## src/rtl/envelope_generator.sv

```systemverilog
// rtl/envelope_generator.sv - ADSR envelope generator stepped once per sample strobe.
// Level and state are registered. All outputs are decoded directly from those registers.
module envelope_generator #(
  parameter int                 LEVEL_W   = 16,
  parameter logic [LEVEL_W-1:0] LEVEL_MAX = 16'h7FFF
) (
  input  logic               Sys_clk,
  input  logic               Env_rst,
  input  logic               Env_ce,
  input  logic               Gate,
  input  logic [LEVEL_W-1:0] Attack_step,
  input  logic [LEVEL_W-1:0] Decay_step,
  input  logic [LEVEL_W-1:0] Sustain_level,
  input  logic [LEVEL_W-1:0] Release_step,
  output logic [31:0]        Envelope,
  output logic [2:0]         Env_state,
  output logic               Env_active
);

  typedef enum logic [2:0] {
    IDLE    = 3'd0,
    ATTACK  = 3'd1,
    DECAY   = 3'd2,
    SUSTAIN = 3'd3,
    RELEASE = 3'd4
  } state_t;

  state_t             r_state;
  logic [LEVEL_W-1:0] r_level;
  logic               r_gate_q;

  state_t             w_eff_state;
  state_t             w_next_state;
  logic [LEVEL_W-1:0] w_next_level;
  logic [LEVEL_W-1:0] w_sus;
  logic [LEVEL_W:0]   w_attack_sum;
  logic [LEVEL_W:0]   w_decay_floor;
  logic               w_rise;

  always_ff @(posedge Sys_clk) begin
    if (Env_rst) begin
      r_state  <= IDLE;
      r_level  <= '0;
      r_gate_q <= 1'b0;
    end else if (Env_ce) begin
      r_state  <= w_next_state;
      r_level  <= w_next_level;
      r_gate_q <= Gate;
    end
  end

  always_comb begin
    w_sus         = (Sustain_level > LEVEL_MAX) ? LEVEL_MAX : Sustain_level;
    w_rise        = Gate & ~r_gate_q;
    w_attack_sum  = {1'b0, r_level} + {1'b0, Attack_step};
    // level - step <= S rearranged as level <= step + S so nothing goes negative
    w_decay_floor = {1'b0, Decay_step} + {1'b0, w_sus};

    w_eff_state = r_state;
    if (w_rise) begin
      w_eff_state = ATTACK;
    end else if (!Gate && (r_state == ATTACK || r_state == DECAY || r_state == SUSTAIN)) begin
      w_eff_state = RELEASE;
    end

    w_next_state = w_eff_state;
    w_next_level = r_level;
    case (w_eff_state)
      ATTACK: begin
        if (Attack_step == '0 || w_attack_sum >= {1'b0, LEVEL_MAX}) begin
          w_next_level = LEVEL_MAX;
          w_next_state = DECAY;
        end else begin
          w_next_level = w_attack_sum[LEVEL_W-1:0];
        end
      end
      DECAY: begin
        if (Decay_step == '0 || {1'b0, r_level} <= w_decay_floor) begin
          w_next_level = w_sus;
          w_next_state = SUSTAIN;
        end else begin
          w_next_level = r_level - Decay_step;
        end
      end
      SUSTAIN: w_next_level = w_sus;
      RELEASE: begin
        if (Release_step == '0 || r_level <= Release_step) begin
          w_next_level = '0;
          w_next_state = IDLE;
        end else begin
          w_next_level = r_level - Release_step;
        end
      end
      default: begin
        w_next_level = '0;
        w_next_state = IDLE;
      end
    endcase
  end

  always_comb begin
    Envelope   = {{(32-LEVEL_W){1'b0}}, r_level};
    Env_state  = r_state;
    Env_active = (r_state != IDLE);
  end

endmodule
```

## config.mk

```make
export PLATFORM = ihp-sg13g2
export DESIGN_NAME = envelope_generator
export DESIGN_NICKNAME = d
export VERILOG_FILES = /design/src/rtl/envelope_generator.sv
export SDC_FILE = /design/constraint.sdc
export NUM_CORES = 1
export LEC_CHECK = 0
export BUFFER_PORTS_ARGS = -buffer_cell sg13g2_buf_2
export CORE_MARGIN = 35
export CORE_UTILIZATION = 60
export DETAILED_ROUTE_END_ITERATION = 8
export PLACE_DENSITY = 0.82
export SETUP_SLACK_MARGIN = 0.15
export SLEW_MARGIN = 0
export SYNTH_ARGS = -nofsm -noshare
export SYNTH_HDL_FRONTEND = slang
export SYNTH_SLANG_ARGS = --single-unit
```

## constraint.sdc

```tcl
create_clock -name Sys_clk -period 7.83 [get_ports Sys_clk]
set_input_delay 1.1745 -clock Sys_clk [delete_from_list [all_inputs] [get_ports Sys_clk]]
set_output_delay 1.1745 -clock Sys_clk [all_outputs]
set_load 0.02 [all_outputs]
```

==> results of run 1 <==
[final timing paths]
| path | slack (ns) | from | endpoint | cells past startpoint |
|---|---|---|---|---|
| hold reg to reg | 0.35 | r_gate_q$_SDFFE_PP0P_ | r_gate_q$_SDFFE_PP0P_ | 2 |
| setup reg to reg | 4.82 | r_level[3]$_SDFFE_PP0P_ | r_level[0]$_SDFFE_PP0P_ | 15 |
| hold / removal | 0.35 | r_gate_q$_SDFFE_PP0P_ | r_gate_q$_SDFFE_PP0P_ | 2 |
| setup / recovery | 3.76 | Sustain_level[15] | r_level[7]$_SDFFE_PP0P_ | 18 |
[critical path, stage by stage]
cell	delay, ns
buf_2	0.09
buf_1	0.17
buf_1	0.18
buf_1	0.16
or2_1	0.16
a22oi_1	0.08
a221oi_1	0.30
a21oi_1	0.18
a21o_1	0.21
a221oi_1	0.20
xnor2_1	0.14
a21oi_1	0.13
nand3b_1	0.12
and3_1	0.17
nor2_2	0.17
buf_1	0.21
mux2_1	0.21
a21oi_2	0.06
[layout by cell type (no fill, tap or decap), drive strengths merged]
master,n
nand3b,15
and2,23
a21oi,94
and4,10
nand2,79
a22oi,14
tiehi,20
nand2b,32
and3,9
mux2,18
or2,27
or4,6
nor4,25
or3,7
nor2,101
xor2,29
a221oi,28
nor2b,31
tielo,16
dfrbpq,20
o21ai,95
inv,33
buf,148
a21o,28
nand4,18
nor3,29
nand3,38
xnor2,74
[registers in the layout (all words and copies together), names as in the netlist]
register,flops
Env_state,3
r_gate_q,1
r_level,16
[final cells by class]
cell class                 instances  area, um^2
sequential                        20         980
multi-input combinational        830        8600
fill                            1041        5980
clock buffer                       5        72.6
inverter                          33         187
tie                               36         261
timing repair buffer             143        1200
[layer usage]
layer / vias to the layer above / wire length, um
Metal1: 3550 / -
Metal2: 3227 / 13000
Metal3: 217 / 13500
Metal4: 0 / 1430
Metal5: - / 0
[kinds of logic after synthesis]
family                 count (synthesis)  synth area share, %
AND/OR/NAND/NOR                      450                 37.6
XOR/XNOR                             103                 13.7
other                                  2                0.133
multiplexers                          18                 3.05
flip-flops                            20                 9.01
AO/OA/AOI/OAI                        259                 24.6
buffers and inverters                140                 11.8
[power by group through the flow]
stage	logic, mW	clock network [mW]	registers (mW)
after floorplan	0.228	0	0.155
after global placement	0.278	0	0.157
after detailed placement	0.282	0	0.157
after CTS	0.283	0.0471	0.155
after global routing	0.317	0.0511	0.156
final	0.289	0.0472	0.155
[through the flow]
stage | hold slack (ns) | setup WS, ns | area [um^2] | instances
after detailed placement | 0.334 | 3.62 | 11200 | 1062
after CTS | 0.347 | 3.82 | 11300 | 1067
after floorplan | 0.314 | 4.41 | 11100 | 1026
final | 0.351 | 3.76 | 11300 | 1067
after global placement | 0.333 | 3.71 | 11200 | 1062
after global routing | 0.368 | 3.47 | 11300 | 1067
==> metrics.txt, run 1 <==
CTS max path bufs=2; maximum fanout along the worst path=8; Rows=34; DRT Pass-1 Iters=5; Nets=1,137; # Post-CTS Setup Buffers=0; busiest grt layer=Metal2; share of cells above drive strength 1=11.2%; Syn. warnings=1; largest net degree at the start of global routing=9; Die Area=41,900 um^2; Final HPWL DP=24,300 um; Die W=205 um; Metal3 usage=14.8%; CTS resizes=0; starting density of the core=63.0%; worst skew pair latency=0.19 ns; Metal4 Track Usage GR=0.309%; GR Layer Usage Metal2=19.4%; Cell Pwr Density=43.5 nW/um^2; Lkg Pwr=406 nW; status=complete, no violations; top cell type by total area after synthesis=xnor2_1; die height=205 um; Internal=0.285 mW; CTS Hold Bufs=0; relative slew slack=83.7%; Setup Skew=0.00425 ns; max-fanout violation count=0; Final Max Slew Viols=0; GP Congestion=0.527; post-synthesis cell count=992; first-pass GRT wire length=42,700 um; WL final=27,900 um; # DRC=0; total power=0.491 mW; Overflow after GRT=0; DR WL/cell=26.1 um; register share of total power=31.6%; Via-to-Cell Ratio=6.55; top_reg_cell synth=dfrbpq_1; setup_tns=0 ns; crit share post-route=51.9%; critical path type=input pin to register; Ant. Diodes=0; logic gate share of total power=58.8%; Synth area leaders=xnor2_1 9.9%, dfrbpq_1 9.0%, o21ai_1 7.9%; Core Area=17,300 um^2; most common cell in the netlist=nor2_1; post-synthesis cell type count=44; Top-Level Pins=104; Hold Vio Cnt, Final=0; Peak supply drop=0.00176 V; CTS Buf Count=5; area growth from synthesis to final layout=3.85%; Syn Std Cell Area=10,900 um^2; Synth Area per Inst=11.0 um^2; sw frac=41.8%; Setup crit end kind=register; post-layout min period=4.07 ns; RSZ-0062 raised after global routing=false; gr usage total=8.51%; initial antenna violation count=0; sequential fraction of the synthesis area=9.01%; Final Core Density=65.4%; vias in the first global route=6,714; most frequent cells after synthesis=97 x nor2_1, 95 x o21ai_1, 85 x a21oi_1, 79 x nand2_1, 74 x xnor2_1; required time worst endpoint=7.89 ns; clock sink total=20; worst min-delay path class=register to register; total of max-cap violations=0; root buffer cell=buf_4; First DRT Iteration DRCs=430; Fmax=0.246 GHz; CTS tree=built; Worst-path clk slew=0.04 ns; clock power share=9.6%; Worst Path Arrival=4.13 ns; Final setup viols=0; startpoint types=input pin; Seq cells post-synth=20; Net Sw Power=0.206 mW; Vias=6,994; Routed Antenna Nets=0; IO Port Bufs=87; share of the synthesized area in the top cell type=9.88%; # Taps=0; htree depth=2; Worst-Margin Slew=0.409 ns
Power figures use the tool's default switching activity.
==> inputs of run 2 (changes only) <==
--- a/config.mk
+++ b/config.mk
@@ -5,11 +5,12 @@
 export SDC_FILE = /design/constraint.sdc
 export NUM_CORES = 1
 export LEC_CHECK = 0
+export ABC_AREA = 1
 export BUFFER_PORTS_ARGS = -buffer_cell sg13g2_buf_2
 export CORE_MARGIN = 35
 export CORE_UTILIZATION = 60
 export DETAILED_ROUTE_END_ITERATION = 8
-export PLACE_DENSITY = 0.82
+export PLACE_DENSITY = 0.84
 export SETUP_SLACK_MARGIN = 0.15
 export SLEW_MARGIN = 0
 export SYNTH_ARGS = -nofsm -noshare
==> constraint.sdc (replaced) <==
create_clock -name Sys_clk -period 4 [get_ports Sys_clk]
set_input_delay 0.6 -clock Sys_clk [delete_from_list [all_inputs] [get_ports Sys_clk]]
set_output_delay 0.6 -clock Sys_clk [all_outputs]
set_load 0.02 [all_outputs]
==> metrics.txt, run 2 <==
status=complete, no violations (unchanged); Synth Area per Inst=9.47 um^2 (was 11.0 um^2); Worst-Margin Slew=0.356 ns (was 0.409 ns); first-pass GRT wire length=35,500 um (was 42,700 um); worst skew pair latency=0.20 ns (was 0.19 ns); most frequent cells after synthesis=164 x nand2_1, 127 x nor2_1, 117 x inv_1, 81 x nand3_1, 70 x a21oi_1 (was 97 x nor2_1, 95 x o21ai_1, 85 x a21oi_1, 79 x nand2_1, 74 x xnor2_1); Final setup viols=0 (unchanged); gr usage total=8.44% (was 8.51%); IO Port Bufs=87 (unchanged); root buffer cell=buf_4 (unchanged); post-synthesis cell type count=31 (was 44); starting density of the core=62.3% (was 63.0%); CTS tree=built (unchanged); Rows=30 (was 34); relative slew slack=85.8% (was 83.7%); wire length on Metal4=1330 um (was 1430 um); CTS max path bufs=2 (unchanged); setup_tns=0 ns (unchanged); GP Congestion=0.538 (was 0.527); vias in the first global route=5,513 (was 6,714); total of max-cap violations=0 (unchanged); # Taps=0 (unchanged); most common cell in the netlist=nand2_1 (was nor2_1); commonest non-fill, non-tap cell in the layout=nand2_1 (was nor2_1); top_reg_cell synth=dfrbpq_1 (unchanged); Syn Std Cell Area=8270 um^2 (was 10,900 um^2); wl on Metal2=11,500 um (was 13,000 um); htree depth=2 (unchanged); Fmax=0.321 GHz; Worst-path clk slew=0.05 ns (was 0.04 ns); CTS Buf Count=5 (unchanged); startpoint types=input pin (unchanged); max FFs per register=16 (unchanged); Hold Vio Cnt, Final=0 (unchanged); critical path type=input pin to register (unchanged); Metal3 routed WL=10,100 um (was 13,500 um); # DRC=0 (unchanged); die height=187 um (was 205 um); most frequent cells in the layout=164 x nand2_1, 127 x nor2_1, 117 x inv_1 (was 97 x nor2_1, 95 x o21ai_1, 87 x buf_2); Top-Level Pins=104 (unchanged); # Post-CTS Setup Buffers=0 (unchanged); DRT Pass-1 Iters=5 (unchanged); Nets=1,057 (was 1,137); share of the synthesized area in the top cell type=14.4% (was 9.88%); Synth area leaders=nand2_1 14%, dfrbpq_1 12%, nor2_1 11% (was xnor2_1 9.9%, dfrbpq_1 9.0%, o21ai_1 7.9%); max-fanout violation count=0 (unchanged); sequential fraction of the synthesis area=11.8% (was 9.01%); Setup Skew=0.00627 ns (was 0.00425 ns); Setup crit end kind=register (unchanged); Peak supply drop=0.00206 V (was 0.00176 V); Worst Path Arrival=3.19 ns (was 4.13 ns); Core Area=13,300 um^2 (was 17,300 um^2); post-synthesis cell count=874 (was 992); CTS Hold Bufs=0 (unchanged); Lkg Pwr=277 nW (was 406 nW); clock sink total=20 (unchanged); Vias=5,774 (was 6,994); DR WL/cell=23.3 um (was 26.1 um); Via-to-Cell Ratio=5.85 (was 6.55); Routed Antenna Nets=0 (unchanged); worst min-delay path class=register to register (unchanged); CTS resizes=0 (unchanged); Die W=187 um (was 205 um); RSZ-0062 raised after global routing=false (unchanged); top cell type by total area after synthesis=nand2_1 (was xnor2_1); Final HPWL DP=20,100 um (was 24,300 um); area growth from synthesis to final layout=11.1% (was 3.85%); Biggest register=r_level (unchanged); First DRT Iteration DRCs=351 (was 430); crit share post-route=78.0%; WHS=0.313 ns (was 0.351 ns); Fillers=816 (was 1,041); WL final=23,000 um (was 27,900 um); share of cells above drive strength 1=14.3% (was 11.2%); Final Max Slew Viols=0 (unchanged); required time worst endpoint=4.07 ns (was 7.89 ns); Die Area=35,100 um^2 (was 41,900 um^2); post-layout min period=3.12 ns; Seq cells post-synth=20 (unchanged); largest net degree at the start of global routing=9 (unchanged); maximum fanout along the worst path=7 (was 8); Overflow after GRT=0 (unchanged); Cell Pwr Density=94.1 nW/um^2 (was 43.5 nW/um^2); initial antenna violation count=0 (unchanged); Syn. warnings=1 (unchanged); Ant. Diodes=0 (unchanged)
==> run 2: changes by cell type after synthesis, sizes merged, moves of 20 or more <==
cell,change
nand2,+115
inv,+86
buf,-60
o21ai,-45
nand3,+43
xnor2,-39
nor2,+33
a221oi,-27
or2,-27
a21o,-24
nor3,-20
==> run 2: report_power, final <==
| group | switching (mW) | internal [mW] |
|---|---|---|
| Sequential | 0.0144 | 0.290 |
| Combinational | 0.294 | 0.172 |
| Clock | 0.0487 | 0.0460 |
| Total | 0.357 | 0.508 |
==> run 2: routing by layer <==
metal   up-vias  global-route usage (%)  share of wire [%]
Metal2     2574                    21.1                 50
Metal1     2953                       -                  -
Metal3      241                    13.4                 44
Metal5        -                       0               0.22
Metal4        6                  0.0608                5.8
==> run 2: worst max-delay path, stage by stage <==
cell	delay, ns
buf_2	0.09
buf_1	0.13
nor2_2	0.09
nor2b_2	0.08
a21oi_2	0.08
nand2_2	0.04
nand3_1	0.10
nand3_1	0.09
nand3_1	0.12
nand2_2	0.07
nand2_2	0.05
nand2_2	0.04
nand3_1	0.14
nand2_2	0.08
nand3_1	0.14
nand2_2	0.07
nand3_1	0.11
nand2_2	0.07
nand2_2	0.06
nand3_1	0.08
nand2_1	0.08
a21oi_2	0.07
nand2_2	0.11
buf_1	0.15
buf_1	0.18
nand3_1	0.07
nand3_1	0.11
a21oi_1	0.09
==> run 2: cell type report <==
cell class	count	area, um^2	share of cell area (%)
multi-input cells	686	6190	67.4
repair buffers	121	1040	11.3
clock buffers	5	72.6	0.789
flip-flops and latches	20	980	10.7
inverters	119	651	7.09
tie cells	36	261	2.84
==> run 2: kinds of logic (layout without fill, tap and decap cells) <==
group | count (synthesis) | in the layout | share of synthesized area (%)
flops | 20 | 20 | 11.8
compound gates | 132 | 132 | 15.1
xor+xnor | 53 | 53 | 9.30
simple gates | 501 | 501 | 50.4
other cells | 2 | 36 | 0.175
buf+inv | 166 | 245 | 13.1
==> run 2: final timing paths <==
path         slack (ns)               startpoint  cells past startpoint                       to
min reg2reg        0.31    r_gate_q$_SDFFE_PP0P_                      2    r_gate_q$_SDFFE_PP0P_
min                0.31    r_gate_q$_SDFFE_PP0P_                      2    r_gate_q$_SDFFE_PP0P_
max reg2reg        1.14  r_level[1]$_SDFFE_PP0P_                     23  r_level[2]$_SDFFE_PP0P_
max                0.88        Sustain_level[15]                     28  r_level[5]$_SDFFE_PP0P_
==> run 2: through the flow <==
stage / util [%] / instance area (um^2) / worst slack (ns) / power [mW] / instances
after detailed placement: 68.7 / 9120 / 0.721 / 0.762 / 982
after global routing: 69.2 / 9190 / 0.648 / 0.926 / 987
after global placement: 68.7 / 9120 / 0.793 / 0.757 / 982
final: 69.2 / 9190 / 0.880 / 0.865 / 987
after CTS: 69.2 / 9190 / 0.922 / 0.856 / 987
after floorplan: - / 8520 / 1.45 / 0.646 / 908
